### src/rtl/mips_multicycle_ctrl.sv
// Control FSM for the multi-cycle MIPS datapath: sequences fetch/decode/execute/memory/writeback
// over one shared ALU and one shared SRAM, driving every datapath select, write enable and SRAM strobe.
module mips_multicycle_ctrl #(
  parameter int unsigned MEM_LAT = 1
) (
  input  logic       clk,
  input  logic       rst_n,
  input  logic [5:0] opcode,
  input  logic [5:0] funct,
  input  logic       stall,
  output logic       PCWrite,
  output logic       PCWriteCond,
  output logic       IorD,
  output logic       IRWrite,
  output logic [1:0] MemToReg,
  output logic [1:0] RegDST,
  output logic       RegWrite,
  output logic       ALUSrcA,
  output logic [1:0] ALUSrcB,
  output logic [1:0] ALUOp,
  output logic [1:0] PCSource,
  output logic       CEN,
  output logic       OEN,
  output logic       WEN,
  output logic [3:0] state,
  output logic       illegal
);

  typedef enum logic [3:0] {
    S_FETCH  = 4'd0,
    S_DECODE = 4'd1,
    S_MEMADR = 4'd2,
    S_MEMRD  = 4'd3,
    S_MEMWB  = 4'd4,
    S_MEMWR  = 4'd5,
    S_EXEC   = 4'd6,
    S_RWB    = 4'd7,
    S_BRANCH = 4'd8,
    S_JUMP   = 4'd9,
    S_JAL    = 4'd10,
    S_JR     = 4'd11
  } state_e;

  localparam logic [5:0] OP_RTYPE = 6'h00;
  localparam logic [5:0] OP_J     = 6'h02;
  localparam logic [5:0] OP_JAL   = 6'h03;
  localparam logic [5:0] OP_BEQ   = 6'h04;
  localparam logic [5:0] OP_LW    = 6'h23;
  localparam logic [5:0] OP_SW    = 6'h2B;
  localparam logic [5:0] FN_JR    = 6'h08;

  localparam logic [3:0] LAST_HOLD = 4'(MEM_LAT - 1);

  state_e     state_q, state_d;
  logic [3:0] wait_q, wait_d;
  logic       store_q, store_d;
  logic       last_hold;
  logic       op_known;

  assign last_hold = (wait_q == LAST_HOLD);
  assign op_known  = opcode inside {OP_RTYPE, OP_J, OP_JAL, OP_BEQ, OP_LW, OP_SW};
  assign state     = state_q;

  // NOTE: sequential state uses non-blocking assignments so every register samples pre-edge values.
  always_ff @(posedge clk or negedge rst_n) begin
    if (!rst_n) begin
      state_q <= S_FETCH;
      wait_q  <= '0;
      store_q <= 1'b0;
    end else begin
      state_q <= state_d;
      wait_q  <= wait_d;
      store_q <= store_d;
    end
  end

  // NOTE: every variable gets a default before the case so no path leaves it unassigned (no latches).
  always_comb begin
    state_d = state_q;
    wait_d  = wait_q;
    store_d = store_q;
    if (!stall) begin
      unique case (state_q)
        S_FETCH:  if (last_hold) state_d = S_DECODE;
        S_DECODE: begin
          // The lw/sw distinction is captured here since opcode is only trusted in DECODE.
          store_d = (opcode == OP_SW);
          case (opcode)
            OP_LW, OP_SW: state_d = S_MEMADR;
            OP_RTYPE:     state_d = (funct == FN_JR) ? S_JR : S_EXEC;
            OP_BEQ:       state_d = S_BRANCH;
            OP_J:         state_d = S_JUMP;
            OP_JAL:       state_d = S_JAL;
            default:      state_d = S_FETCH;
          endcase
        end
        S_MEMADR: state_d = store_q ? S_MEMWR : S_MEMRD;
        S_MEMRD:  if (last_hold) state_d = S_MEMWB;
        S_MEMWR:  if (last_hold) state_d = S_FETCH;
        S_EXEC:   state_d = S_RWB;
        default:  state_d = S_FETCH;
      endcase
      // Only memory states ever stay put, so the counter runs there and clears on any exit.
      wait_d = (state_d == state_q) ? wait_q + 4'd1 : 4'd0;
    end
  end

  always_comb begin
    PCWrite     = 1'b0;
    PCWriteCond = 1'b0;
    IorD        = 1'b0;
    IRWrite     = 1'b0;
    MemToReg    = 2'b00;
    RegDST      = 2'b00;
    RegWrite    = 1'b0;
    ALUSrcA     = 1'b0;
    ALUSrcB     = 2'b00;
    ALUOp       = 2'b00;
    PCSource    = 2'b00;
    CEN         = 1'b1;
    OEN         = 1'b1;
    WEN         = 1'b1;
    illegal     = 1'b0;
    if (rst_n) begin
      unique case (state_q)
        S_FETCH: begin
          CEN = 1'b0;
          OEN = 1'b0;
          if (last_hold) begin
            IRWrite = 1'b1;
            PCWrite = 1'b1;
            ALUSrcB = 2'b01;
          end
        end
        S_DECODE: begin
          ALUSrcB = 2'b11;
          illegal = !op_known;
        end
        S_MEMADR: begin
          ALUSrcA = 1'b1;
          ALUSrcB = 2'b10;
        end
        S_MEMRD: begin
          IorD = 1'b1;
          CEN  = 1'b0;
          OEN  = 1'b0;
        end
        S_MEMWB: begin
          RegWrite = 1'b1;
          MemToReg = 2'b01;
        end
        S_MEMWR: begin
          IorD = 1'b1;
          CEN  = 1'b0;
          WEN  = 1'b0;
        end
        S_EXEC: begin
          ALUSrcA = 1'b1;
          ALUOp   = 2'b10;
        end
        S_RWB: begin
          RegWrite = 1'b1;
          RegDST   = 2'b01;
        end
        S_BRANCH: begin
          ALUSrcA     = 1'b1;
          ALUOp       = 2'b01;
          PCWriteCond = 1'b1;
          PCSource    = 2'b01;
        end
        S_JUMP: begin
          PCWrite  = 1'b1;
          PCSource = 2'b10;
        end
        S_JAL: begin
          PCWrite  = 1'b1;
          PCSource = 2'b10;
          RegWrite = 1'b1;
          RegDST   = 2'b10;
          MemToReg = 2'b10;
        end
        S_JR: begin
          PCWrite  = 1'b1;
          PCSource = 2'b11;
        end
        default: ;
      endcase
      // A frozen cycle may not commit anything, but selects and read strobes stay steady.
      if (stall) begin
        PCWrite     = 1'b0;
        PCWriteCond = 1'b0;
        IRWrite     = 1'b0;
        RegWrite    = 1'b0;
        illegal     = 1'b0;
        WEN         = 1'b1;
      end
    end
  end

endmodule

### config.mk
export PLATFORM = ihp-sg13g2
export DESIGN_NAME = mips_multicycle_ctrl
export DESIGN_NICKNAME = d
export VERILOG_FILES = /design/src/rtl/mips_multicycle_ctrl.sv
export SDC_FILE = /design/constraint.sdc
export NUM_CORES = 1
export LEC_CHECK = 0
export BUFFER_PORTS_ARGS = -buffer_cell sg13g2_buf_2
export CORE_AREA = 20 20 83 86
export DETAILED_ROUTE_END_ITERATION = 10
export DIE_AREA = 0 0 103 106
export PLACE_DENSITY = 0.87
export SYNTH_ARGS = -nofsm -noshare
export SYNTH_HDL_FRONTEND = slang
export SYNTH_SLANG_ARGS = --single-unit
### constraint.sdc
create_clock -name clk -period 1.4 [get_ports clk]
set_clock_uncertainty 0.2 [all_clocks]
set_input_delay 0.21 -clock clk [delete_from_list [all_inputs] [get_ports clk]]
set_output_delay 0.21 -clock clk [all_outputs]
set_load 0.005 [all_outputs]
### Word-level counts from Yosys, hierarchy flattened

Cells that the tools add are included.
Widths: inputs -> output; s select.

* add/subtract/negate cells: 1
* equality and inequality tests: 18
* multiplexer cells: 47
* bitwise logic cells: 1
* reductions and logical operators: 14

Operators with widths (count)
* $mux 1: 27
* $mux 4: 6
* $pmux 4 s6: 1
* $pmux 4 s5: 1
* $eq 4x3->1 const B: 4
* $eq 4x4->1 const B: 4
* $eq 6x2->1 const B: 2
* $eq 6x6->1 const B: 2
* $pmux 2 s2: 3
* $pmux 2 s3: 2
* $reduce_or 3->1: 4
* $mux 2: 5
* $eq 4x2->1 const B: 2
* $logic_not 4->1: 2
* $reduce_or 2->1: 4
* $eq 6x3->1 const B: 1
* $eq 6x4->1 const B: 1
* $logic_not 6->1: 1
* $reduce_bool 6->1: 1
* $add 4x1->4 const B: 1
* $eq 4x1->1 const B: 1
* $eq 4x4->1: 1
* $mux 3: 1
* $pmux 1 s2: 1
* other kinds (3): 3

* register bits: 9
* input bits: 15
* output and inout port bits: 24
* word-level logic and storage cells: 84

### Logic depth before layout (Yosys ltp)

Gate-level depths: netlist of the first run.

* depth after elaboration: 7
* gate-level depth with buffers: 7
* depth with buffers taken out: 6

### Worst setup path before layout of the first run

OpenSTA, ideal clock, no wires.

* kind: flip-flop to flip-flop
* start point: register wait_q[0]
* end point: register wait_q[1]
* library setup time: 0.119 ns
* data arrival time: 1.113 ns
* data required time: 1.081 ns
* path slack: -0.032 ns
* cell stages (with the launch flop): 7
* path buffers: 0
* period minus slack after synthesis: 1.432 ns
* path through: dfrbpq_1 > nor4_2 > a21oi_1 > a221oi_1 > or4_1 > a22oi_1 > a21o_1

* longest elaborated chain between the ends: 6
* elaborated cells on any way between the ends: 9
* classes of those cells: 1 x add/sub; 1 x eq/ne; 6 x mux; 1 x reduce/logical

RTL lines
* from (decl): RTL line 55 `logic [3:0] wait_q, wait_d;`
* from (signal assigned): RTL line 72 `wait_q <= wait_d;`
* $logic_not 4->1: RTL line 60 `assign last_hold = (wait_q == LAST_HOLD);`
* $mux 4 (on tied branches): RTL line 99, 84, 98
* $pmux 4 s6: RTL line 83 `unique case (state_q)`
* $mux 4: RTL line 82 `if (!stall) begin`
* $eq 4x4->1: RTL line 104 `wait_d = (state_d == state_q) ? wait_q + 4'd1 : 4'd0;`
* $mux 4 *: RTL line 104

Every way passes the cells marked *; elsewhere a longest branch is shown, timed or not. The select of a mux whose other input is x is not followed.
A chain may end at the register's enable or synchronous reset.

### Worst setup path in the final report of the first run

* start point: register state_q[2], in the netlist state[2]
* end point: output port RegWrite

* longest elaborated chain between the ends: 5
* elaborated cells on any way between the ends: 7
* classes of those cells: 3 x eq/ne; 3 x mux; 1 x reduce/logical

RTL lines
* from (decl): RTL line 54 `state_e state_q, state_d;`
* from (signal assigned): RTL line 71 `state_q <= state_d;`
* $eq 4x4->1 / $eq 4x3->1 (equally long branches): RTL line 125 `unique case (state_q)`
* $reduce_or 3->1 (no line) *
* $mux 1 *: RTL line 125
* $mux 1 *: RTL line 189 `if (stall) begin`
* $mux 1 *: RTL line 124 `if (rst_n) begin`
* to (decl): RTL line 17 `output logic RegWrite,`

Every way passes the cells marked *; elsewhere a longest branch is shown, timed or not.

==> results of run 1 <==
## worst register-to-register path: cells and delay by family (launching register included)
family             cells  stage delay, ns
and+or+nand+nor        3            0.50
AOI/OAI and AO/OA      3            0.47
DFF                    1            0.20
## kinds of logic after synthesis
group                     synth area share
AOI/OAI and AO/OA                   0.1735
xor gates and xnor gates           0.01615
buffers and inverters              0.06358
DFF                                 0.2452
muxes                              0.01009
and+or+nand+nor                     0.4915
## placed cells by master, fill, tap and decap left out, types with 3 or more instances in the layout
master	instances
inv_1	7
nor4_1	3
nor3_1	11
nor2b_1	7
and2_1	6
dfrbpq_1	3
nand2b_1	8
buf_8	5
a21oi_1	9
nor2_1	7
nor2_2	6
or4_1	4
dfrbpq_2	6
o21ai_1	13
nor2b_2	3
and3_1	3
or2_1	3
nand3_1	5
nand2_2	3
buf_1	50
nor4_2	3
a21o_1	4
a22oi_1	3
buf_2	51
nand2_1	12
## registers in the layout (all words and copies together), names as in the netlist
name,cells
store_q,1
state,4
wait_q,4
## per-stage QoR
step	util	cells	hold WS, ns	power, W	setup WS [ns]
finish	0.7462	252	0.1196	0.001668	-0.1267
global route	0.7462	252	0.1233	0.001748	-0.2095
CTS	0.6793	235	0.1043	0.001428	-0.03118
detailed placement	0.6346	222	0.08925	0.001221	-0.1071
global placement	0.6346	222	0.08857	0.001185	-0.09014
floorplan	-	151	0.06983	0.0009181	0.009554
## layer usage
metal | GRT usage | part of all wire
Metal5 | 0 | 0.0018
Metal4 | 0.004138 | 0.12
Metal2 | 0.2138 | 0.52
Metal3 | 0.08855 | 0.36
## area by class of cell
cell class              instances  area share
flip-flops and latches          9      0.1604
repair buffers                105      0.3466
clock inverters                 1    0.001933
inverters                       7     0.01418
multi-input cells             127      0.4671
clock buffers                   3    0.009665
## where the power goes
group | switching (W) | internal [W]
Combinational | 0.000529 | 0.000577
Clock | 0.0000538 | 0.0000447
Sequential | 0.0000375 | 0.000426
Total | 0.000621 | 0.00105
## final timing paths
kind | startpoint | to | slack, ns | depth (start not counted)
setup / recovery | state[2] | RegWrite | -0.13 | 8
hold / removal | opcode[4] | state[3] | 0.12 | 4
setup reg to reg | wait_q[1] | wait_q[1] | -0.09 | 6
hold reg to reg | store_q | store_q | 0.13 | 2
max in group asynchronous | rst_n | wait_q[0] | 0.52 | 3
min in group asynchronous | rst_n | state[1] | 0.22 | 2
## timing repair
item | CTS | global route
setup buffers | 9 | 18
pin swaps | 11 | 15
setup endpoints to repair | 19 | 25
hold buffers | 0 | 0
resized for setup | 14 | 20
==> key figures, run 1 <==
Setup path
  • Crit-path most repeated cell: buf_2
  • Worst path max stage delay: 0.22 ns
  • Buf/Inv on CP: 3
  • CP delay by family, top: buffers and inverters
  • CP Data Arrival Time: 1.12 ns
  • Critical path, cell by cell: buf_8, nor2b_2, buf_2, nand2_1, o21ai_1, a22oi_1, nor2b_1, buf_2
  • Req. time, crit path: 0.99 ns
  • CP endpoint kind: output pin
  • Crit Path Max Fanout: 8
  • Worst-path cell with the longest stage delay: dfrbpq_2
  • Startpoint types: register
  • Setup Crit Path Kind: reg -> out

Power
  • Pwr dens: 592.3 mW/mm^2
  • VDD IR max: 3.274 mV
  • LEAKAGE: 84.26 nW

Global route
  • Vias in the first global route: 1350
  • GR Overflow Total: 0
  • Gr usage total: 0.07157
  • Initial antenna violation count: 0
  • Largest net degree at the start of global routing: 9
  • First-pass GRT wire length: 8.812 mm

Floorplanning
  • Die area: 0.01092 mm^2
  • Initial core utilization: 0.4764
  • Row cnt: 16
  • Die Ht: 106 um
  • Die X: 103 um
  • Tap cells: 0
  • Core footprint: 0.003774 mm^2
  • Io pins: 39

Cells and area
  • Area of the multi-input gates: 0.001315 mm^2
  • Cell area after layout: 0.002816 mm^2
  • Fill cell count: 163
  • Syn-to-layout area delta: 56.61%
  • Nets: 268
  • ANT cells: 0
  • Register area: 451.8 um^2
  • Share of cells above drive strength 1: 0.3294

STA
  • Max_slew headroom: 0.8957
  • Max-fanout violation count: 0
  • Worst-Margin Slew: 0.2615 ns
  • Final min period: 1.527 ns
  • Max Slew Vio Count: 0
  • Final Hold Fails: 0
  • Final Cycle Share: 1.090
  • Setup TNS: -0.6838 ns
  • Fmax: 0.6550 GHz
  • RSZ-0062 raised after global routing: yes
  • Setup violators final: 11
  • Final WS setup: -0.1267 ns

CTS
  • CTS tree: done
  • CTS buffer count: 3
  • Clock sinks: 9
  • CTS Buffer Depth: 2
  • CTS root buffer: buf_2
  • Worst-skew pair later-pin latency: 0.16 ns
  • Clock transition at path regs: 0.06 ns
  • H-tree depth: 1

Synth
  • Post-synthesis sequential area ratio: 0.2452
  • Cells after Synth: 151
  • Most common library cells after synthesis: nand2_1, nor2_1, o21ai_1
  • Synth top area share: 0.2452
  • Syn Area/Cell: 11.91 um^2
  • Unique cell type count in the Yosys netlist: 30
  • Largest area contributor in the netlist: dfrbpq_1
  • Main flop type after synthesis: dfrbpq_1
  • Synth Net Count: 166
  • Most frequent cell after synthesis: nand2_1
  • Top post-synthesis cells by area: dfrbpq_1, o21ai_1, nand2_1
  • Syn. warnings: 1
  • Post-Syn Area: 0.001798 mm^2
  • #FFs+latches synth: 9

Drt
  • DRT Pass-1 Iters: 4
  • Vias per cell: 6.329
  • Vias post-DR: 1595
  • Metal2 WL: 3.400 mm
  • WL per Instance: 26.09 um
  • Initial drt markers: 231
  • DRC: 0
  • DRT Wirelength: 6.574 mm
  • Routed wl Metal4: 785 um
  • WL Metal3: 2.375 mm
  • Remaining antenna violation count: 0

Run
  • Max_cap viols: 0

Status
  • Outcome: complete, but fails checks
  • Failing checks: negative setup slack

Place
  • HPWL after detailed placement: 4.364 mm
  • Placed Area: 0.002395 mm^2
  • Final RePlAce weighted congestion: 0.5830
  • Buffers on Ports: 38

Hold path
  • Worst hold path class: in -> reg
(Power assumes the default switching activity.)
==> run 2: changes to the inputs <==
--- a/config.mk
+++ b/config.mk
@@ -7,6 +7,7 @@
 export LEC_CHECK = 0
 export BUFFER_PORTS_ARGS = -buffer_cell sg13g2_buf_2
 export CORE_AREA = 20 20 83 86
+export CTS_BUF_LIST = sg13g2_buf_16
 export DETAILED_ROUTE_END_ITERATION = 10
 export DIE_AREA = 0 0 103 106
 export PLACE_DENSITY = 0.87
==> key figures, run 2 (synthesis gave the netlist of run 1 again) <==
CTS
  • CTS Buffer Depth: 2 (unchanged)
  • CTS buffer count: 3 (unchanged)
  • Worst-skew pair later-pin latency: 0.12 ns (was 0.16 ns)
  • CTS root buffer: buf_16 (was buf_2)
  • Cts hold-fix bufs: 0 (unchanged)
  • H-tree depth: 1 (unchanged)
  • Clock transition at path regs: 0.02 ns (was 0.06 ns)
  • Clock sinks: 9 (unchanged)
  • CTS tree: done (unchanged)

Cells and area
  • Fill cell count: 160 (was 163)
  • Most frequent cells in the layout: buf_2, buf_1, o21ai_1 (unchanged)
  • Syn-to-layout area delta: 55.40% (was 56.61%)
  • Share of cells above drive strength 1: 0.3264 (was 0.3294)
  • Leading cell type in the layout, fill and taps excluded: buf_2 (unchanged)
  • ANT cells: 0 (unchanged)
  • Nets: 258 (was 268)

STA
  • Max-fanout violation count: 0 (unchanged)
  • Max Slew Vio Count: 0 (unchanged)
  • Max_slew headroom: 0.9181 (was 0.8957)
  • Setup TNS: -0.4113 ns (was -0.6838 ns)
  • Final WS setup: -0.1121 ns (was -0.1267 ns)
  • Fmax: 0.6613 GHz (was 0.6550 GHz)
  • Final Hold Fails: 0 (unchanged)
  • Final min period: 1.512 ns (was 1.527 ns)
  • Final Cycle Share: 1.080 (was 1.090)
  • Worst-Margin Slew: 0.2053 ns (was 0.2615 ns)
  • Setup violators final: 6 (was 11)
  • RSZ-0062 raised after global routing: yes (unchanged)

Floorplanning
  • Io pins: 39 (unchanged)
  • Die X: 103 um (unchanged)
  • Initial core utilization: 0.4764 (unchanged)
  • Die Ht: 106 um (unchanged)
  • Row cnt: 16 (unchanged)
  • Die area: 0.01092 mm^2 (unchanged)
  • Core footprint: 0.003774 mm^2 (unchanged)
  • Tap cells: 0 (unchanged)

Setup path
  • Critical path, cell by cell: or4_2, nand3_1, nand3b_1, o21ai_1, a21oi_1, a21o_1 (was buf_8, nor2b_2, buf_2, nand2_1, o21ai_1, a22oi_1, nor2b_1, buf_2)
  • Worst path max stage delay: 0.28 ns (was 0.22 ns)
  • Req. time, crit path: 1.20 ns (was 0.99 ns)
  • Startpoint types: register (unchanged)
  • CP endpoint kind: register (was output pin)
  • CP Data Arrival Time: 1.31 ns (was 1.12 ns)
  • Worst-path cell with the longest stage delay: or4_2 (was dfrbpq_2)
  • FF-to-FF path depth: 6 (unchanged)
  • Setup Crit Path Kind: reg -> reg (was reg -> out)
  • Crit Path Max Fanout: 4 (was 8)

Place
  • Dpl ws: -0.1071 ns (unchanged)
  • Buffers on Ports: 38 (unchanged)
  • Final RePlAce weighted congestion: 0.5830 (unchanged)
  • HPWL after detailed placement: 4.364 mm (unchanged)

Drt
  • Routed wl Metal4: 944 um (was 785 um)
  • Remaining antenna violation count: 0 (unchanged)
  • Vias per cell: 6.562 (was 6.329)
  • Vias post-DR: 1588 (was 1595)
  • WL Metal3: 2.350 mm (was 2.375 mm)
  • Initial drt markers: 105 (was 231)
  • WL per Instance: 26.27 um (was 26.09 um)
  • DRT Pass-1 Iters: 4 (unchanged)
  • DRT Wirelength: 6.357 mm (was 6.574 mm)
  • Metal2 WL: 3.062 mm (was 3.400 mm)
  • DRC: 0 (unchanged)

Status
  • Failing checks: negative setup slack (unchanged)
  • Outcome: complete, but fails checks (unchanged)

Power
  • VDD IR max: 5.451 mV (was 3.274 mV)
  • Pwr dens: 660.2 mW/mm^2 (was 592.3 mW/mm^2)
  • LEAKAGE: 86.65 nW (was 84.26 nW)
  • Total power: 0.001845 W (was 0.001668 W)

Global route
  • Vias in the first global route: 1328 (was 1350)
  • First-pass GRT wire length: 8.791 mm (was 8.812 mm)
  • GR Overflow Total: 0 (unchanged)
  • Largest net degree at the start of global routing: 9 (unchanged)
  • Initial antenna violation count: 0 (unchanged)
  • Gr usage total: 0.07128 (was 0.07157)

Run
  • Max_cap viols: 0 (unchanged)

Hold path
  • Hold Crit Depth: 2 (was 4)
  • Worst hold path class: reg -> reg (was in -> reg)
==> run 2: changes by cell type in the layout (fill, tap and decap cells not counted), sizes merged <==
| cell | before | now |
|---|---|---|
| buf | 108 | 98 |
==> run 2: worst paths after layout <==
check / end / start / slack [ns]
min: store_q / store_q / 0.15
min in group asynchronous: state[3] / rst_n / 0.27
min reg2reg: store_q / store_q / 0.15
max: wait_q[0] / wait_q[2] / -0.11
max in group asynchronous: wait_q[1] / rst_n / 0.49
max reg2reg: wait_q[0] / wait_q[2] / -0.11
==> run 2: layout make-up <==
class | count | area, um^2 | share of cell area
inverter | 7 | 43.55 | 0.01558
timing repair buffer | 95 | 851.0 | 0.3045
clock inverter | 1 | 5.443 | 0.001948
sequential | 9 | 450.0 | 0.1610
clock buffer | 3 | 136.1 | 0.04870
multi-input combinational | 127 | 1308 | 0.4682
==> run 2: where the power goes <==
part	switching [W]	internal, W
Clock	0.0000880	0.000313
Combinational	0.000490	0.000484
Sequential	0.0000407	0.000428
==> run 2: repair_timing <==
action / in CTS / in global routing
cloned: 0 / 0
setup endpoints to repair: 15 / 18
resized for setup: 13 / 17
pin swaps: 11 / 10
setup buffers: 8 / 8
==> run 2: through the flow <==
stage	area (um^2)	cells	utilization	hold slack, ns
after global placement	2395	222	0.6346	0.08857
after detailed placement	2395	222	0.6346	0.08925
final	2794	242	0.7404	0.1460
after floorplan	1802	151	-	0.06983
after global routing	2794	242	0.7404	0.1417
after CTS	2649	234	0.7019	0.09870
==> run 2: per-layer routing <==
| layer | part of all wire | track usage | up-vias |
|---|---|---|---|
| Metal3 | 0.37 | 0.08855 | 126 |
| Metal1 | - | - | 730 |
| Metal2 | 0.48 | 0.2120 | 732 |
| Metal5 | 0 | 0 | - |
| Metal4 | 0.15 | 0.004598 | 0 |
==> run 2: worst max-delay path, delay by kind of cell (launching register included) <==
family	cells	cell delay, ns
AO/OA/AOI/OAI	3	0.49
flip-flops	1	0.18
AND/OR/NAND/NOR	3	0.51
==> run 3: changes to the inputs <==
--- a/config.mk
+++ b/config.mk
@@ -6,11 +6,11 @@
 export NUM_CORES = 1
 export LEC_CHECK = 0
 export BUFFER_PORTS_ARGS = -buffer_cell sg13g2_buf_2
-export CORE_AREA = 20 20 83 86
+export CORE_MARGIN = 20
+export CORE_UTILIZATION = 44
 export CTS_BUF_LIST = sg13g2_buf_16
 export DETAILED_ROUTE_END_ITERATION = 10
-export DIE_AREA = 0 0 103 106
-export PLACE_DENSITY = 0.87
+export PLACE_DENSITY = 0.84
 export SYNTH_ARGS = -nofsm -noshare
 export SYNTH_HDL_FRONTEND = slang
 export SYNTH_SLANG_ARGS = --single-unit
==> key figures, run 3 (synthesis gave the netlist of run 1 again) <==
CTS
  • CTS Buffer Depth: 2 (unchanged)
  • CTS buffer count: 3 (unchanged)
  • Clock transition at path regs: 0.02 ns (about the same)
  • CTS tree: done (unchanged)
  • H-tree depth: 1 (unchanged)
  • Worst-skew pair later-pin latency: 0.12 ns (about the same)
  • CTS root buffer: buf_16 (unchanged)
  • Cts hold-fix bufs: 0 (unchanged)
  • Clock sinks: 9 (unchanged)

Place
  • HPWL after detailed placement: 4.196 mm (was 4.364 mm)
  • Placed Area: 0.002402 mm^2 (was 0.002395 mm^2)
  • Final RePlAce weighted congestion: 0.5566 (was 0.5830)
  • Buffers on Ports: 38 (unchanged)

STA
  • Max-fanout violation count: 0 (unchanged)
  • Final min period: 1.446 ns (was 1.512 ns)
  • Final Cycle Share: 1.033 (was 1.080)
  • Max Slew Vio Count: 0 (unchanged)
  • Final WS setup: -0.04590 ns (was -0.1121 ns)
  • RSZ-0062 raised after global routing: yes (unchanged)
  • Max_slew headroom: 0.9071 (was 0.9181)
  • Setup TNS: -0.1891 ns (was -0.4113 ns)
  • Final Hold Fails: 0 (unchanged)
  • Fmax: 0.6916 GHz (was 0.6613 GHz)
  • Setup violators final: 6 (unchanged)
  • Worst-Margin Slew: 0.2329 ns (was 0.2053 ns)

Drt
  • WL Metal3: 2.079 mm (was 2.350 mm)
  • Routed wl Metal4: 426 um (was 944 um)
  • DRC: 0 (unchanged)
  • Initial drt markers: 163 (was 105)
  • DRT Pass-1 Iters: 4 (unchanged)
  • Metal2 WL: 3.124 mm (was 3.062 mm)
  • Vias per cell: 6.054 (was 6.562)
  • WL per Instance: 23.56 um (was 26.27 um)
  • DRT Wirelength: 5.630 mm (was 6.357 mm)
  • Remaining antenna violation count: 0 (unchanged)
  • Vias post-DR: 1447 (was 1588)

Power
  • VDD IR max: 3.574 mV (was 5.451 mV)
  • Clock power frac: 0.222 (was 0.218)
  • Pwr dens: 637.6 mW/mm^2 (was 660.2 mW/mm^2)
  • Sw Pwr: 0.0005733 W (was 0.0006186 W)
  • Fraction of power spent switching nets: 0.3224 (was 0.3354)
  • Gate power share: 0.515 (was 0.528)
  • Flop pwr share: 0.263 (was 0.254)
  • Int Power: 0.001205 W (was 0.001226 W)
  • LEAKAGE: 89.13 nW (was 86.65 nW)

Cells and area
  • Syn-to-layout area delta: 55.10% (was 55.40%)
  • Cell area after layout: 0.002789 mm^2 (was 0.002794 mm^2)
  • ANT cells: 0 (unchanged)
  • Nets: 255 (was 258)
  • Most frequent cells in the layout: buf_2, buf_1, o21ai_1 (unchanged)
  • Final core utilization: 0.7277 (was 0.7404)
  • Share of cells above drive strength 1: 0.3431 (was 0.3264)
  • Leading cell type in the layout, fill and taps excluded: buf_2 (unchanged)

Floorplanning
  • Tap cells: 0 (unchanged)
  • Core footprint: 0.003832 mm^2 (was 0.003774 mm^2)
  • Die X: 103.9 um (was 103 um)
  • Row cnt: 16 (unchanged)
  • Die Ht: 103.9 um (was 106 um)
  • Initial core utilization: 0.4692 (was 0.4764)
  • Io pins: 39 (unchanged)
  • Die area: 0.01080 mm^2 (was 0.01092 mm^2)

Status
  • Outcome: complete, but fails checks (unchanged)
  • Failing checks: negative setup slack (unchanged)

Global route
  • Gr usage total: 0.06354 (was 0.07128)
  • GR Overflow Total: 0 (unchanged)
  • First-pass GRT wire length: 7.884 mm (was 8.791 mm)
  • Vias in the first global route: 1254 (was 1328)
  • Largest net degree at the start of global routing: 9 (unchanged)
  • Initial antenna violation count: 0 (unchanged)

Setup path
  • CP Data Arrival Time: 1.25 ns (was 1.31 ns)
  • Startpoint types: register (unchanged)
  • Crit Path Max Fanout: 4 (unchanged)
  • CP delay by family, top: simple AND/OR/NAND/NOR gates (unchanged)
  • Worst path max stage delay: 0.28 ns (about the same)
  • Worst-path cell with the longest stage delay: or4_2 (unchanged)
  • Buf/Inv on CP: 0 (unchanged)
  • CP endpoint kind: register (unchanged)
  • Critical path, cell by cell: or4_2, nand3_1, nand3b_1, o21ai_1, a22oi_1, a21o_1 (was or4_2, nand3_1, nand3b_1, o21ai_1, a21oi_1, a21o_1)
  • Req. time, crit path: 1.20 ns (about the same)
  • Setup Crit Path Kind: reg -> reg (unchanged)

Run
  • Max_cap viols: 0 (unchanged)

Hold path
  • Worst hold path class: reg -> reg (unchanged)
-- run 3: layer usage --
layer   GRT usage  vias up  part of all wire
Metal1          -      721                 -
Metal2     0.1862      646              0.55
Metal3    0.08241       80              0.37
Metal4          0        0             0.076
Metal5          0        -                 0
-- run 3: layout make-up --
cell class | instances | area, um^2
clock buffers | 3 | 136.1
clock inverters | 1 | 5.443
fillers | 175 | 1043
inverters | 7 | 43.55
multi-input cells | 127 | 1328
flip-flops and latches | 9 | 450.0
repair buffers | 92 | 825.6
-- run 3: worst min-delay path, cell delays in order (launching register included) --
cell,delay [ns]
dfrbpq_1,0.19
nand2_1,0.04
o21ai_1,0.04
-- run 3: what timing repair did --
item                                    4_1_cts  5_1_grt
endpoints found under the setup margin       16       16
setup buffers                                 7        6
pin swaps                                     9        6
hold endpoints to repair                      0        0
gates resized for setup                      10       23
cloned                                        0        0
-- run 3: stage by stage --
| step | hold WS (ns) | power, W | setup slack [ns] | instances |
|---|---|---|---|---|
| after CTS | 0.09480 | 0.001665 | -0.02745 | 234 |
| after global placement | 0.09048 | 0.001183 | -0.05219 | 223 |
| after detailed placement | 0.08943 | 0.001212 | -0.1004 | 223 |
| after global routing | 0.1290 | 0.001870 | -0.1023 | 239 |
| after floorplan | 0.06983 | 0.0009181 | 0.009554 | 151 |
| final | 0.1108 | 0.001778 | -0.04590 | 239 |
-- run 3: power by group through the flow --
stage               Combinational (W)  Sequential (W)  Clock (W)
floorplan                    0.000455        0.000463          0
global placement             0.000726        0.000457          0
detailed placement           0.000753        0.000459          0
CTS                          0.000808        0.000459   0.000397
global route                 0.000990        0.000471   0.000409
finish                       0.000916        0.000467   0.000395
-- run 3: worst paths after layout --
kind | from | to | slack [ns] | cells after the start
max | wait_q[2] | wait_q[3] | -0.05 | 6
min | store_q | store_q | 0.11 | 2
max reg2reg | wait_q[2] | wait_q[3] | -0.05 | 6
min reg2reg | store_q | store_q | 0.11 | 2
max in group asynchronous | rst_n | state[1] | 0.46 | 3
min in group asynchronous | rst_n | wait_q[0] | 0.32 | 2
